$ cat src/rtl/pipe_pkg.sv
// pipe_pkg: shared encodings for the F|X|M pipeline hazard controller.
package pipe_pkg;
    localparam logic [1:0] WB_PC  = 2'd0;
    localparam logic [1:0] WB_ALU = 2'd1;
    localparam logic [1:0] WB_MEM = 2'd2;
    typedef enum logic [1:0] {FWD_RF, FWD_ALU, FWD_LD, FWD_PC} fwd_e;
    typedef enum logic {IDLE, WAIT} state_e;
    function automatic fwd_e fwd_sel(input logic hit, input logic [1:0] wb_sel);
        return !hit ? FWD_RF :
               wb_sel == WB_PC  ? FWD_PC  :
               wb_sel == WB_ALU ? FWD_ALU :
               wb_sel == WB_MEM ? FWD_LD  : FWD_RF;
    endfunction
endpackage

$ cat src/rtl/pipe_ctrl_dmem_hs.sv
// dmem_hs: data-memory request/ack handshake with a bounded wait, producing the
// memory-side stall and the timeout pulse.
module dmem_hs
    import pipe_pkg::*;
#(
    parameter int MAX_WAIT = 16,
    parameter int CW       = $clog2(MAX_WAIT + 1)
) (
    input  logic clk,
    input  logic rst_n,
    input  logic load_m,
    input  logic store_m,
    input  logic dmem_ack,
    output logic dmem_req,
    output logic dmem_we,
    output logic stall,
    output logic mem_err
);
    state_e        state_q, state_d;
    logic [CW-1:0] cnt_q, cnt_d;
    logic          req_q, req_d;
    logic          we_q, we_d;
    logic          mem_op;
    logic          last;

    assign mem_op = load_m | store_m;
    assign last   = cnt_q == CW'(MAX_WAIT - 1);

    always_comb begin
        state_d = state_q;
        cnt_d   = cnt_q;
        req_d   = req_q;
        we_d    = we_q;
        mem_err = (state_q == WAIT) & !dmem_ack & last;
        // The reset gate keeps stall quiet while valids are being forced low.
        stall   = rst_n & ((state_q == IDLE & mem_op) | (state_q == WAIT & !dmem_ack & !mem_err));
        if (state_q == IDLE) begin
            if (mem_op) begin
                state_d = WAIT;
                req_d   = 1'b1;
                we_d    = store_m;
                cnt_d   = '0;
            end
        end else if (dmem_ack | mem_err) begin
            state_d = IDLE;
            req_d   = 1'b0;
            we_d    = 1'b0;
        end else begin
            cnt_d = cnt_q + CW'(1);
        end
    end

    always_ff @(posedge clk or negedge rst_n) begin
        if (!rst_n) begin
            state_q <= IDLE;
            cnt_q   <= '0;
            req_q   <= 1'b0;
            we_q    <= 1'b0;
        end else begin
            state_q <= state_d;
            cnt_q   <= cnt_d;
            req_q   <= req_d;
            we_q    <= we_d;
        end
    end

    assign dmem_req = req_q;
    assign dmem_we  = we_q;
endmodule

$ cat src/rtl/pipe_ctrl.sv
// pipe_ctrl: hazard/sequencing controller for the 3-stage RV32I pipeline:
// operand forwarding from M, taken-branch flush, and memory-handshake stall.
module pipe_ctrl
    import pipe_pkg::*;
#(
    parameter int MAX_WAIT = 16,
    parameter int CW       = $clog2(MAX_WAIT + 1)
) (
    input  logic       clk,
    input  logic       rst_n,
    input  logic       valid_x,
    input  logic [4:0] rs1_x,
    input  logic [4:0] rs2_x,
    input  logic       br_taken_x,
    input  logic       valid_m,
    input  logic [4:0] rd_m,
    input  logic       reg_wr_m,
    input  logic [1:0] wb_sel_m,
    input  logic       wr_en_m,
    input  logic       dmem_ack,
    output logic       dmem_req,
    output logic       dmem_we,
    output logic       stall,
    output logic       flush_f,
    output logic [1:0] fwd_a,
    output logic [1:0] fwd_b,
    output logic       mem_err
);
    logic load_m, store_m, wr_m;

    assign wr_m    = valid_m & reg_wr_m & (rd_m != 5'd0);
    assign load_m  = valid_m & reg_wr_m & (wb_sel_m == WB_MEM);
    assign store_m = valid_m & wr_en_m;

    dmem_hs #(.MAX_WAIT(MAX_WAIT), .CW(CW)) u_hs (
        .clk      (clk),
        .rst_n    (rst_n),
        .load_m   (load_m),
        .store_m  (store_m),
        .dmem_ack (dmem_ack),
        .dmem_req (dmem_req),
        .dmem_we  (dmem_we),
        .stall    (stall),
        .mem_err  (mem_err)
    );

    // A branch held in X during a stall flushes only once the pipeline moves.
    assign flush_f = valid_x & br_taken_x & !stall;
    assign fwd_a   = fwd_sel(wr_m & (rd_m == rs1_x), wb_sel_m);
    assign fwd_b   = fwd_sel(wr_m & (rd_m == rs2_x), wb_sel_m);
endmodule

$ cat config.mk
export PLATFORM = ihp-sg13g2
export DESIGN_NAME = pipe_ctrl
export DESIGN_NICKNAME = d
export VERILOG_FILES = /design/src/rtl/pipe_pkg.sv /design/src/rtl/pipe_ctrl_dmem_hs.sv /design/src/rtl/pipe_ctrl.sv
export SDC_FILE = /design/constraint.sdc
export NUM_CORES = 1
export LEC_CHECK = 0
export BUFFER_PORTS_ARGS = -buffer_cell sg13g2_buf_2
export CORE_AREA = 20 20 83 86
export DETAILED_ROUTE_END_ITERATION = 7
export DIE_AREA = 0 0 103 106
export RECOVER_POWER = 50
export REMOVE_ABC_BUFFERS = 1
export SKIP_LAST_GASP = 1
export SYNTH_ARGS = -nofsm -noshare
export SYNTH_HDL_FRONTEND = slang
export SYNTH_HIERARCHICAL = 1
export SYNTH_SLANG_ARGS = --single-unit
$ cat constraint.sdc
create_clock -name clk -period 3.15 [get_ports clk]
set_clock_uncertainty 0.2 [all_clocks]
set_input_delay 0.63 -clock clk [delete_from_list [all_inputs] [get_ports clk]]
set_output_delay 0.63 -clock clk [all_outputs]
set_load 0.01 [all_outputs]
==> metrics.txt, run 1 <==
worst slew pin tran 0.228 ns; outcome finished clean; Max stage delay on crit path 0.19 ns; post-synthesis sequential area ratio 37.2%; initial antenna violation count 0; Worst EP required between 2 and 2.5 ns; Post-CTS Setup Bufs 0; Worst Path Max Fanout 6; Chip Height roughly 110 um; CP arrival 1.54 ns; Area Overhead vs Synth 31.7%; largest net degree at the start of global routing 9; CP Capture Type output pin; Syn Inst Count 77; routed wl Metal4 14 um; Final setup viols 0; min Tclk post-route ~2.4 ns; Worst slew margin 90.9%; Final ANT Viol Nets 0; # hold bufs at CTS 0; Ys Warns 4; clk buf depth 2; period utilisation layout between 70% and 80%; die area between 10000 and 15000 um2; combinational power share 20.7%; most frequent cells in the layout 32 x buf_2, 8 x nor2_1, 8 x xnor2_1, 8 x dfrbpq_1; MaxCap Viol Count 0; vias in the first global route about 660; max-fanout violation count 0; TritonCTS clock tree done; cell mode on critical path nor2_1; Synth cell types 17; crit-path cells buf_1, nand2_1, nor3_1, nor2_1, or2_1, a21oi_1, nor2_1, buf_2; P per Cell Area 180 nW/um2; synthesis-stage register bit count 8; synthesized area ~1100 um2; Final Hold Violating Endpoints 0; Yosys top cell area share 37.2%; Core Box Area about 3800 um2; Area contributors post-synth dfrbpq_1 37%, xnor2_1 11%, o21ai_1 6.0%; tap cells 0; io pins 34; sw frac between 20% and 30%; Metal2 WL 1820 um; RSZ-0062 raised after global routing false; clock root buffer buf_2; non-filler cells, final roughly 120; Resized cells post-CTS 0; largest area contributor in the netlist dfrbpq_1; leading cell type in the layout, fill and taps excluded buf_2; Setup crit start kind input pin; Setup TNS 0 ns; RePlAce Congestion between 0.5 and 0.6; Port Buffers 33; Crit path max-delay family simple AND/OR/NAND/NOR gates; initial core utilization 27.9%; total gr overflow 0; Switching Power 53.9 uW; Clk pin slew, worst setup/hold paths around 0.040 ns; Internal Power around 200 uW; Worst-Skew Late Latency roughly 0.15 ns; Initial DRT Pass Iterations 4; Placed Cells ~110; hold slack 0.0983 ns; WS Path Type input pin to output pin; Max IR drop VDD 0.00144 V; number of DRC markers in iteration 0 38; Final Util roughly 37%; syn_area_per_cell 13.7 um2; Final Max Tran Viols 0; vias per cell between 5 and 6; H-Tree Depth 1; hpwl dp around 2400 um; fmax 422 MHz; clock power share about 16%; Post-Route WL 2780 um; Diodes inserted 0; Critical path buffers and inverters 2; DR WL Metal3 938 um; first-pass GRT wire length 4290 um; clock sinks 8; HP Class register to register; drt wl/cell 24.2 um; number of CTS-inserted buffers 3; drc violations 0; slowest CP cell nor3_1; GRT Overall Usage between 3 and 4%; vias post-DR roughly 660; share of cells above drive strength 1 roughly 28%; Seq pwr share a little over three fifths; std cell rows 16; # nets final about 140; Die W ~100 um; Leak ~150 nW
synthesized netlist by cell type (all sizes together):
master and instances:
nand4 2, nor2 8, nand2 7, inv 6, and2 4, a21oi 6
a22oi 1, a221oi 3, nor4 4, dfrbpq 8, nor3 4, o21ai 7
nand3b 2, nor2b 3, or4 1, or2 3, xnor2 8
flip-flops by register name, summed over array words and instances (netlist names):
register / flops
u_hs/dmem_req: 1
u_hs/dmem_we: 1
u_hs/cnt_q: 5
u_hs/state_q: 1
tightest hold or removal path, delay by kind of cell, from the launching register on:
family / cells / cell delay (ns)
DFF: 1 / 0.20
and+or+nand+nor: 1 / 0.03
AOI/OAI and AO/OA: 1 / 0.04
worst paths after layout:
path / from / end / slack, ns / cells past startpoint
min in group asynchronous: rst_n / u_hs/cnt_q[0] / 0.70 / 2
hold / removal: u_hs/cnt_q[4] / u_hs/cnt_q[4] / 0.1 / 2
setup / recovery: valid_m / flush_f / 0.78 / 8
hold reg to reg: u_hs/cnt_q[4] / u_hs/cnt_q[4] / 0.1 / 2
max in group asynchronous: rst_n / u_hs/cnt_q[4] / 2.02 / 2
setup reg to reg: u_hs/state_q / u_hs/cnt_q[3] / 2.08 / 4
cell type report:
class,count,area (um2)
inverters,6,32.7
multi-input cells,63,630
fillers,272,2390
repair buffers,35,307
flip-flops and latches,8,392
clock buffers,3,27.2
cell families after synthesis:
group | after synthesis | synth area share, %
compound gates | 17 | 16.3
xor+xnor | 8 | 11.0
buf+inv | 6 | 3.10
flops | 8 | 37.2
simple gates | 38 | 32.4
power by group through the flow:
stage	Sequential, mW	Combinational, mW	Clock, mW
2_1_floorplan	0.161	0.0244	0
3_3_place_gp	0.160	0.0521	0
3_5_place_dp	0.160	0.0524	0
4_1_cts	0.158	0.0533	0.0407
5_1_grt	0.158	0.0580	0.0447
6_report	0.158	0.0516	0.0398
per-layer routing:
| metal | part of all wire (%) | global-route usage, % | vias to the layer above |
|---|---|---|---|
| Metal2 | 66 | 11.4 | 303 |
| Metal3 | 34 | 4.67 | 2 |
| Metal1 | - | - | 357 |
| Metal5 | 0 | 0 | - |
| Metal4 | 0.50 | 0 | 0 |
through the flow:
step | total power, mW | area (um2) | setup slack [ns]
2_1_floorplan | 0.185 | 1050 | 0.987
3_5_place_dp | 0.212 | 1370 | 0.805
6_report | 0.249 | 1390 | 0.781
5_1_grt | 0.261 | 1390 | 0.665
3_3_place_gp | 0.212 | 1370 | 0.841
4_1_cts | 0.252 | 1400 | 0.801
(Power assumes the default switching activity.)
==> run 2: changes to the inputs <==
ABC_AREA = 1   (was not set)
clock period = 2.4 ns   (was 3.15 ns; I/O delays follow)
==> run 2 against run 1 <==
  * Worst setup slack worse by 0.33 ns
  * Utilization up 1.3 points
  * Worst hold slack worse by 0.0078 ns
  * Clock-buffer cell count unchanged
  * Area after synthesis up 5.2%
  * Combinational power up 32%
==> metrics.txt, run 2 <==
clk buf depth 2 (unchanged); first-pass GRT wire length 4260 um (was 4290 um); combinational power share 20.9% (was 20.7%); number of DRC markers in iteration 0 73 (was 38); Switching Power 69.1 uW (was 53.9 uW); Final setup viols 0 (unchanged); most frequent cells in the layout 33 x buf_2, 22 x nand2_1, 11 x nor2_1, 9 x nand3_1, 8 x dfrbpq_1 (was 32 x buf_2, 8 x nor2_1, 8 x xnor2_1, 8 x dfrbpq_1); total gr overflow 0 (unchanged); drt wl/cell 21.4 um (was 24.2 um); Crit Reg-Reg Endpoint u_hs/cnt_q[2] (was u_hs/cnt_q[3]); Final Max Tran Viols 0 (unchanged); Most flops, register u_hs/cnt_q (unchanged); share of cells above drive strength 1 30.2% (was 27.8%); Worst Path Max Fanout 7 (was 6); max-fanout violation count 0 (unchanged); Placed Cells 123 (was 112); period utilisation layout between 80% and 90%; Post-Route WL 2700 um (was 2780 um); non-filler cells, final 126 (was 115); Setup TNS 0 ns (unchanged); CP Capture Type output pin (unchanged); worst slew pin tran 0.244 ns (was 0.228 ns); DR WL Metal3 1420 um (was 938 um); syn_area_per_cell 12.6 um2 (was 13.7 um2); outcome finished clean (unchanged); Worst-Skew Late Latency 0.15 ns (about the same); Worst EP required 1.72 ns (was 2.32 ns); P per Cell Area 227 nW/um2 (was 180 nW/um2); clock sinks 8 (unchanged); sw frac 21.2% (was 21.6%); RSZ-0062 raised after global routing false (unchanged); max FFs per register 5 (unchanged); post-synthesis sequential area ratio 35.4% (was 37.2%); leading cell type in the layout, fill and taps excluded buf_2 (unchanged); Die W 103 um (unchanged); GRT Overall Usage 3.59% (was 3.75%); WS Path Type register to output pin (was input pin to output pin); Post-synth top cells 20 x nand2_1, 11 x nor2_1, 9 x nand3_1, 8 x dfrbpq_1 (was 8 x dfrbpq_1, 8 x nor2_1, 8 x xnor2_1, 7 x nand2_1, 7 x o21ai_1); Hold Path Depth 2 (unchanged); Setup crit start kind register (was input pin); R2R Path Start u_hs/cnt_q[0] (was u_hs/state_q); Syn Inst Count 88 (was 77); io pins 34 (unchanged); initial core utilization 29.4% (was 27.9%); Area contributors post-synth dfrbpq_1 35%, nand2_1 13%, xnor2_1 7.9% (was dfrbpq_1 37%, xnor2_1 11%, o21ai_1 6.0%); Top Layer Used Metal4 (unchanged); fmax between 500 and 600 MHz; area occupied by multi-input gates 664 um2 (was 630 um2); fillcell total 271 (was 272); vias post-DR 647 (was 662); Seq pwr share 63.1% (was 63.3%); vias per cell 5.13 (was 5.76); Internal Power 257 uW (was 195 uW); clock root buffer buf_2 (unchanged); largest area contributor in the netlist dfrbpq_1 (unchanged); Core Box Area 3770 um2 (unchanged); Worst slew margin 90.3% (was 90.9%); H-Tree Depth 1 (unchanged); Port Buffers 33 (unchanged); Max IR drop VDD 0.00101 V (was 0.00144 V); RePlAce Congestion 0.586 (was 0.503); Chip Height 106 um (unchanged); Initial DRT Pass Iterations 4 (unchanged); top-count cell post-synth nand2_1; min-delay src u_hs/dmem_we (was u_hs/cnt_q[4]); FF-to-FF path depth 7 (was 4); CP arrival 1.27 ns (was 1.54 ns); Ys Warns 4 (unchanged); Synth Flop Type dfrbpq_1 (unchanged); TritonCTS clock tree done (unchanged); drc violations 0 (unchanged); clock power share 16.0% (about the same); routed wl Metal4 13 um (was 14 um); Final Util 38.1% (was 36.8%); Clk pin slew, worst setup/hold paths 0.05 ns (was 0.04 ns); Synth cell types 17 (unchanged); die area 10900 um2 (unchanged); Metal2 WL 1270 um (was 1820 um); # hold bufs at CTS 0 (unchanged); Leak 147 nW (was 150 nW); Area Overhead vs Synth 29.6% (was 31.7%); Worst R2R Setup Slack 1.12 ns (was 2.08 ns); MaxCap Viol Count 0 (unchanged); hpwl dp 2300 um (was 2410 um); synthesis-stage register bit count 8 (unchanged); FF/Latch Area 392 um2 (unchanged); HP Class register to register (unchanged); Yosys top cell area share 35.4% (was 37.2%); Hold Path Sink u_hs/dmem_we (was u_hs/cnt_q[4]); Diodes inserted 0 (unchanged); vias in the first global route 717 (was 655); std cell rows 16 (unchanged); number of CTS-inserted buffers 3 (unchanged); # nets final 153 (was 142); Resized cells post-CTS 0 (unchanged); synthesized area 1110 um2 (was 1050 um2); Post-CTS Setup Bufs 0 (unchanged); tap cells 0 (unchanged); hold slack 0.0905 ns (was 0.0983 ns); min Tclk post-route 1.95 ns; initial antenna violation count 0 (unchanged); largest net degree at the start of global routing 9 (unchanged); Final ANT Viol Nets 0 (unchanged); Final Hold Violating Endpoints 0 (unchanged)
-- run 2: changes by cell type after synthesis, sizes merged, moves of 4 or more --
cell and change:
nand2 +16, nor2b +7, a21oi -6, o21ai -6, nand3 +9, xor2 +4
-- run 2: power by group through the flow --
stage	logic (mW)	clock network (mW)	registers (mW)
after floorplan	0.0372	0	0.209
after global placement	0.0696	0	0.209
after detailed placement	0.0708	0	0.209
after CTS	0.0710	0.0545	0.206
after global routing	0.0762	0.0584	0.207
final	0.0681	0.0523	0.206
-- run 2: layout make-up --
type	count	area share, %
multi-input cells	72	46.2
flip-flops and latches	8	27.3
repair buffers	35	21.5
clock buffers	3	1.89
inverters	8	3.16
-- run 2: worst max-delay path by stage --
stage / startpoint / to / slack, ns / cells past startpoint
global placement: valid_m / flush_f / 0.59 / 8
CTS: u_hs/cnt_q[0] / flush_f / 0.56 / 8
finish: u_hs/cnt_q[0] / flush_f / 0.45 / 8
floorplan: wb_sel_m[1] / flush_f / 0.59 / 6
global route: u_hs/cnt_q[0] / flush_f / 0.28 / 8
detailed placement: valid_m / flush_f / 0.56 / 8
-- run 2: kinds of logic after synthesis --
family                    count (synthesis)  synth area share (%)
xor gates and xnor gates                 10                  13.1
DFF                                       8                  35.4
buffers and inverters                     8                  4.09
AOI/OAI and AO/OA                         1                 0.818
and+or+nand+nor                          61                  46.6
-- run 2: metrics by stage --
stage	worst slack (ns)	power, mW	area, um2
2_1_floorplan	0.590	0.246	1110
3_3_place_gp	0.591	0.278	1420
5_1_grt	0.280	0.341	1440
6_report	0.447	0.326	1440
3_5_place_dp	0.560	0.280	1420
4_1_cts	0.555	0.332	1450
-- run 2: worst max-delay path, stage by stage (launching register included) --
cell,delay (ns)
dfrbpq_1,0.23
nand2_2,0.07
nor2b_2,0.08
nand3_1,0.14
nand2_1,0.18
nand2_1,0.15
and2_1,0.12
nor2_1,0.06
buf_2,0.09
-- run 2: per-layer routing --
layer	global-route usage, %	vias up
Metal1	-	361
Metal3	6.45	2
Metal2	8.14	284
Metal5	0	-
Metal4	0	0
==> run 3: changes to the inputs <==
ABC_AREA = 0   (was 1)
clock period = 2.04 ns   (was 2.4 ns; I/O delays follow)
==> run 3 against run 2 <==
  * Cell area is 2.9% lower
  * Worst setup slack worse by 0.23 ns
  * Global-route usage is 0.15 points higher
  * Highest routed layer unchanged
  * Critical path depth stayed put
  * Critical path type is now input pin to output pin
  * Register-to-register slack worse by 0.16 ns
  * Critical endpoint unchanged
==> metrics.txt, run 3 (synthesis gave the netlist of run 1 again) <==
fin worst setup slack 0.213 ns (was 0.447 ns); max-fanout violation count 0 (unchanged); TritonCTS clock tree done (unchanged); Initial DRT Pass Iterations 4 (unchanged); Placement Setup Slack 0.227 ns (was 0.560 ns); clk buf depth 2 (unchanged); crit-path cells buf_1, nand2_1, nor3_1, nor2_1, or2_1, a21oi_1, nor2_1, buf_2 (was nand2_2, nor2b_2, nand3_1, nand2_1, nand2_1, and2_1, nor2_1, buf_2); cell mode on critical path nor2_1 (was nand2_1); slowest CP cell nor3_1 (was dfrbpq_1); Critical path buffers and inverters 2 (was 1); FF-to-FF path depth 3 (was 7); CP arrival 1.22 ns (was 1.27 ns); vias in the first global route 639 (was 717); Worst slew margin 90.4% (was 90.3%); Crit path max-delay family simple AND/OR/NAND/NOR gates (unchanged); Area Overhead vs Synth 32.4% (was 29.6%); number of DRC markers in iteration 0 57 (was 73); largest net degree at the start of global routing 9 (unchanged); GRT Overall Usage 3.75% (was 3.59%); period utilisation layout around nine tenths; DP Area 1380 um2 (was 1420 um2); drc violations 0 (unchanged); Hold Path Depth 2 (unchanged); CP Capture Type output pin (unchanged); Crit Reg-Reg Endpoint u_hs/cnt_q[2] (unchanged); Final Max Tran Viols 0 (unchanged); P per Cell Area 277 nW/um2 (was 227 nW/um2); min-delay src u_hs/cnt_q[4] (was u_hs/dmem_we); Final ANT Viol Nets 0 (unchanged); Clk pin slew, worst setup/hold paths 0.04 ns (was 0.05 ns); clock sinks 8 (unchanged); RePlAce Congestion 0.503 (was 0.586); clock root buffer buf_2 (unchanged); RSZ-0062 raised after global routing false (unchanged); Post-Route WL 2800 um (was 2700 um); Worst EP required 1.43 ns (was 1.72 ns); total gr overflow 0 (unchanged); Worst Path Max Fanout 5 (was 7); WS Path Type input pin to output pin (was register to output pin); Resized cells post-CTS 0 (unchanged); Most flops, register u_hs/cnt_q (unchanged); Worst-Skew Late Latency 0.15 ns (about the same); hpwl dp 2460 um (was 2300 um); cell area after layout 1400 um2 (was 1440 um2); Post-CTS Setup Bufs 0 (unchanged); outcome finished clean (unchanged); Max stage delay on crit path 0.18 ns (was 0.23 ns); number of CTS-inserted buffers 3 (unchanged); io pins 34 (unchanged); Worst R2R Setup Slack 0.96 ns (was 1.12 ns); most frequent cells in the layout 32 x buf_2, 8 x nor2_1, 8 x xnor2_1, 8 x dfrbpq_1 (was 33 x buf_2, 22 x nand2_1, 11 x nor2_1, 9 x nand3_1, 8 x dfrbpq_1); # nets final 143 (was 153); drt wl/cell 24.2 um (was 21.4 um); max FFs per register 5 (unchanged); leading cell type in the layout, fill and taps excluded buf_2 (unchanged); initial core utilization 27.9% (was 29.4%); initial antenna violation count 0 (unchanged); Die W 103 um (unchanged); Setup TNS 0 ns (unchanged); Core Box Area 3770 um2 (unchanged); Chip Height 106 um (unchanged); vias per cell 5.72 (was 5.13); vias post-DR 664 (was 647); Setup crit start kind input pin (was register); worst slew pin tran 0.241 ns (was 0.244 ns); fmax around 550 MHz; Hold Path Sink u_hs/cnt_q[4] (was u_hs/dmem_we); Final Hold Violating Endpoints 0 (unchanged); share of cells above drive strength 1 27.6% (was 30.2%); Diodes inserted 0 (unchanged); std cell rows 16 (unchanged); tap cells 0 (unchanged); hold slack 0.0941 ns (was 0.0905 ns); Max IR drop VDD 0.00153 V (was 0.00101 V); min Tclk post-route 1.83 ns; Final setup viols 0 (unchanged); first-pass GRT wire length 4320 um (was 4260 um); Leak 153 nW (was 147 nW); R2R Path Start u_hs/cnt_q[0] (unchanged); # hold bufs at CTS 0 (unchanged); die area 10900 um2 (unchanged); HP Class register to register (unchanged); MaxCap Viol Count 0 (unchanged); Port Buffers 33 (unchanged); H-Tree Depth 1 (unchanged)
run 3: changes by cell type in the layout (fill, tap and decap cells not counted), sizes merged, moves of 4 or more:
cell	delta
xor2	-4
nand2	-16
nor2b	-7
a21oi	+6
nand3	-9
o21ai	+6
run 3: area by class of cell:
class,count,area (um2)
multi-input combinational,63,630
timing repair buffer,36,314
sequential,8,392
clock buffer,3,27.2
fill,258,2380
inverter,6,32.7
run 3: per-layer routing:
| metal | wire length [um] | share of wire (%) | track usage (%) |
|---|---|---|---|
| Metal2 | 1820 | 65 | 11.6 |
| Metal3 | 916 | 33 | 4.48 |
| Metal4 | 69 | 2.5 | 0 |
| Metal5 | 0 | 0 | 0 |
run 3: how the worst max path moves through the flow:
stage / startpoint / endpoint / slack (ns) / depth (start not counted)
floorplan: reg_wr_m / flush_f / 0.32 / 6
global placement: valid_m / flush_f / 0.27 / 8
detailed placement: valid_m / flush_f / 0.23 / 8
CTS: valid_m / flush_f / 0.22 / 8
global route: valid_m / flush_f / 0.12 / 8
finish: valid_m / flush_f / 0.21 / 8
run 3: stage by stage:
step | cells | utilization (%) | total power [mW]
finish | 116 | 37.0 | 0.386
global route | 116 | 37.0 | 0.407
CTS | 116 | 37.2 | 0.393
detailed placement | 113 | 36.4 | 0.330
global placement | 113 | 36.4 | 0.327
floorplan | 77 | - | 0.286
run 3: worst min-delay path: stages (launching register included):
cell and delay (ns):
dfrbpq_1 0.19, o21ai_1 0.04, nor2_1 0.03
run 3: where the power goes:
part           switching, mW  internal [mW]  total [mW]
registers            0.00981          0.235       0.244
clock network         0.0326         0.0290      0.0618
logic                 0.0420         0.0380      0.0800
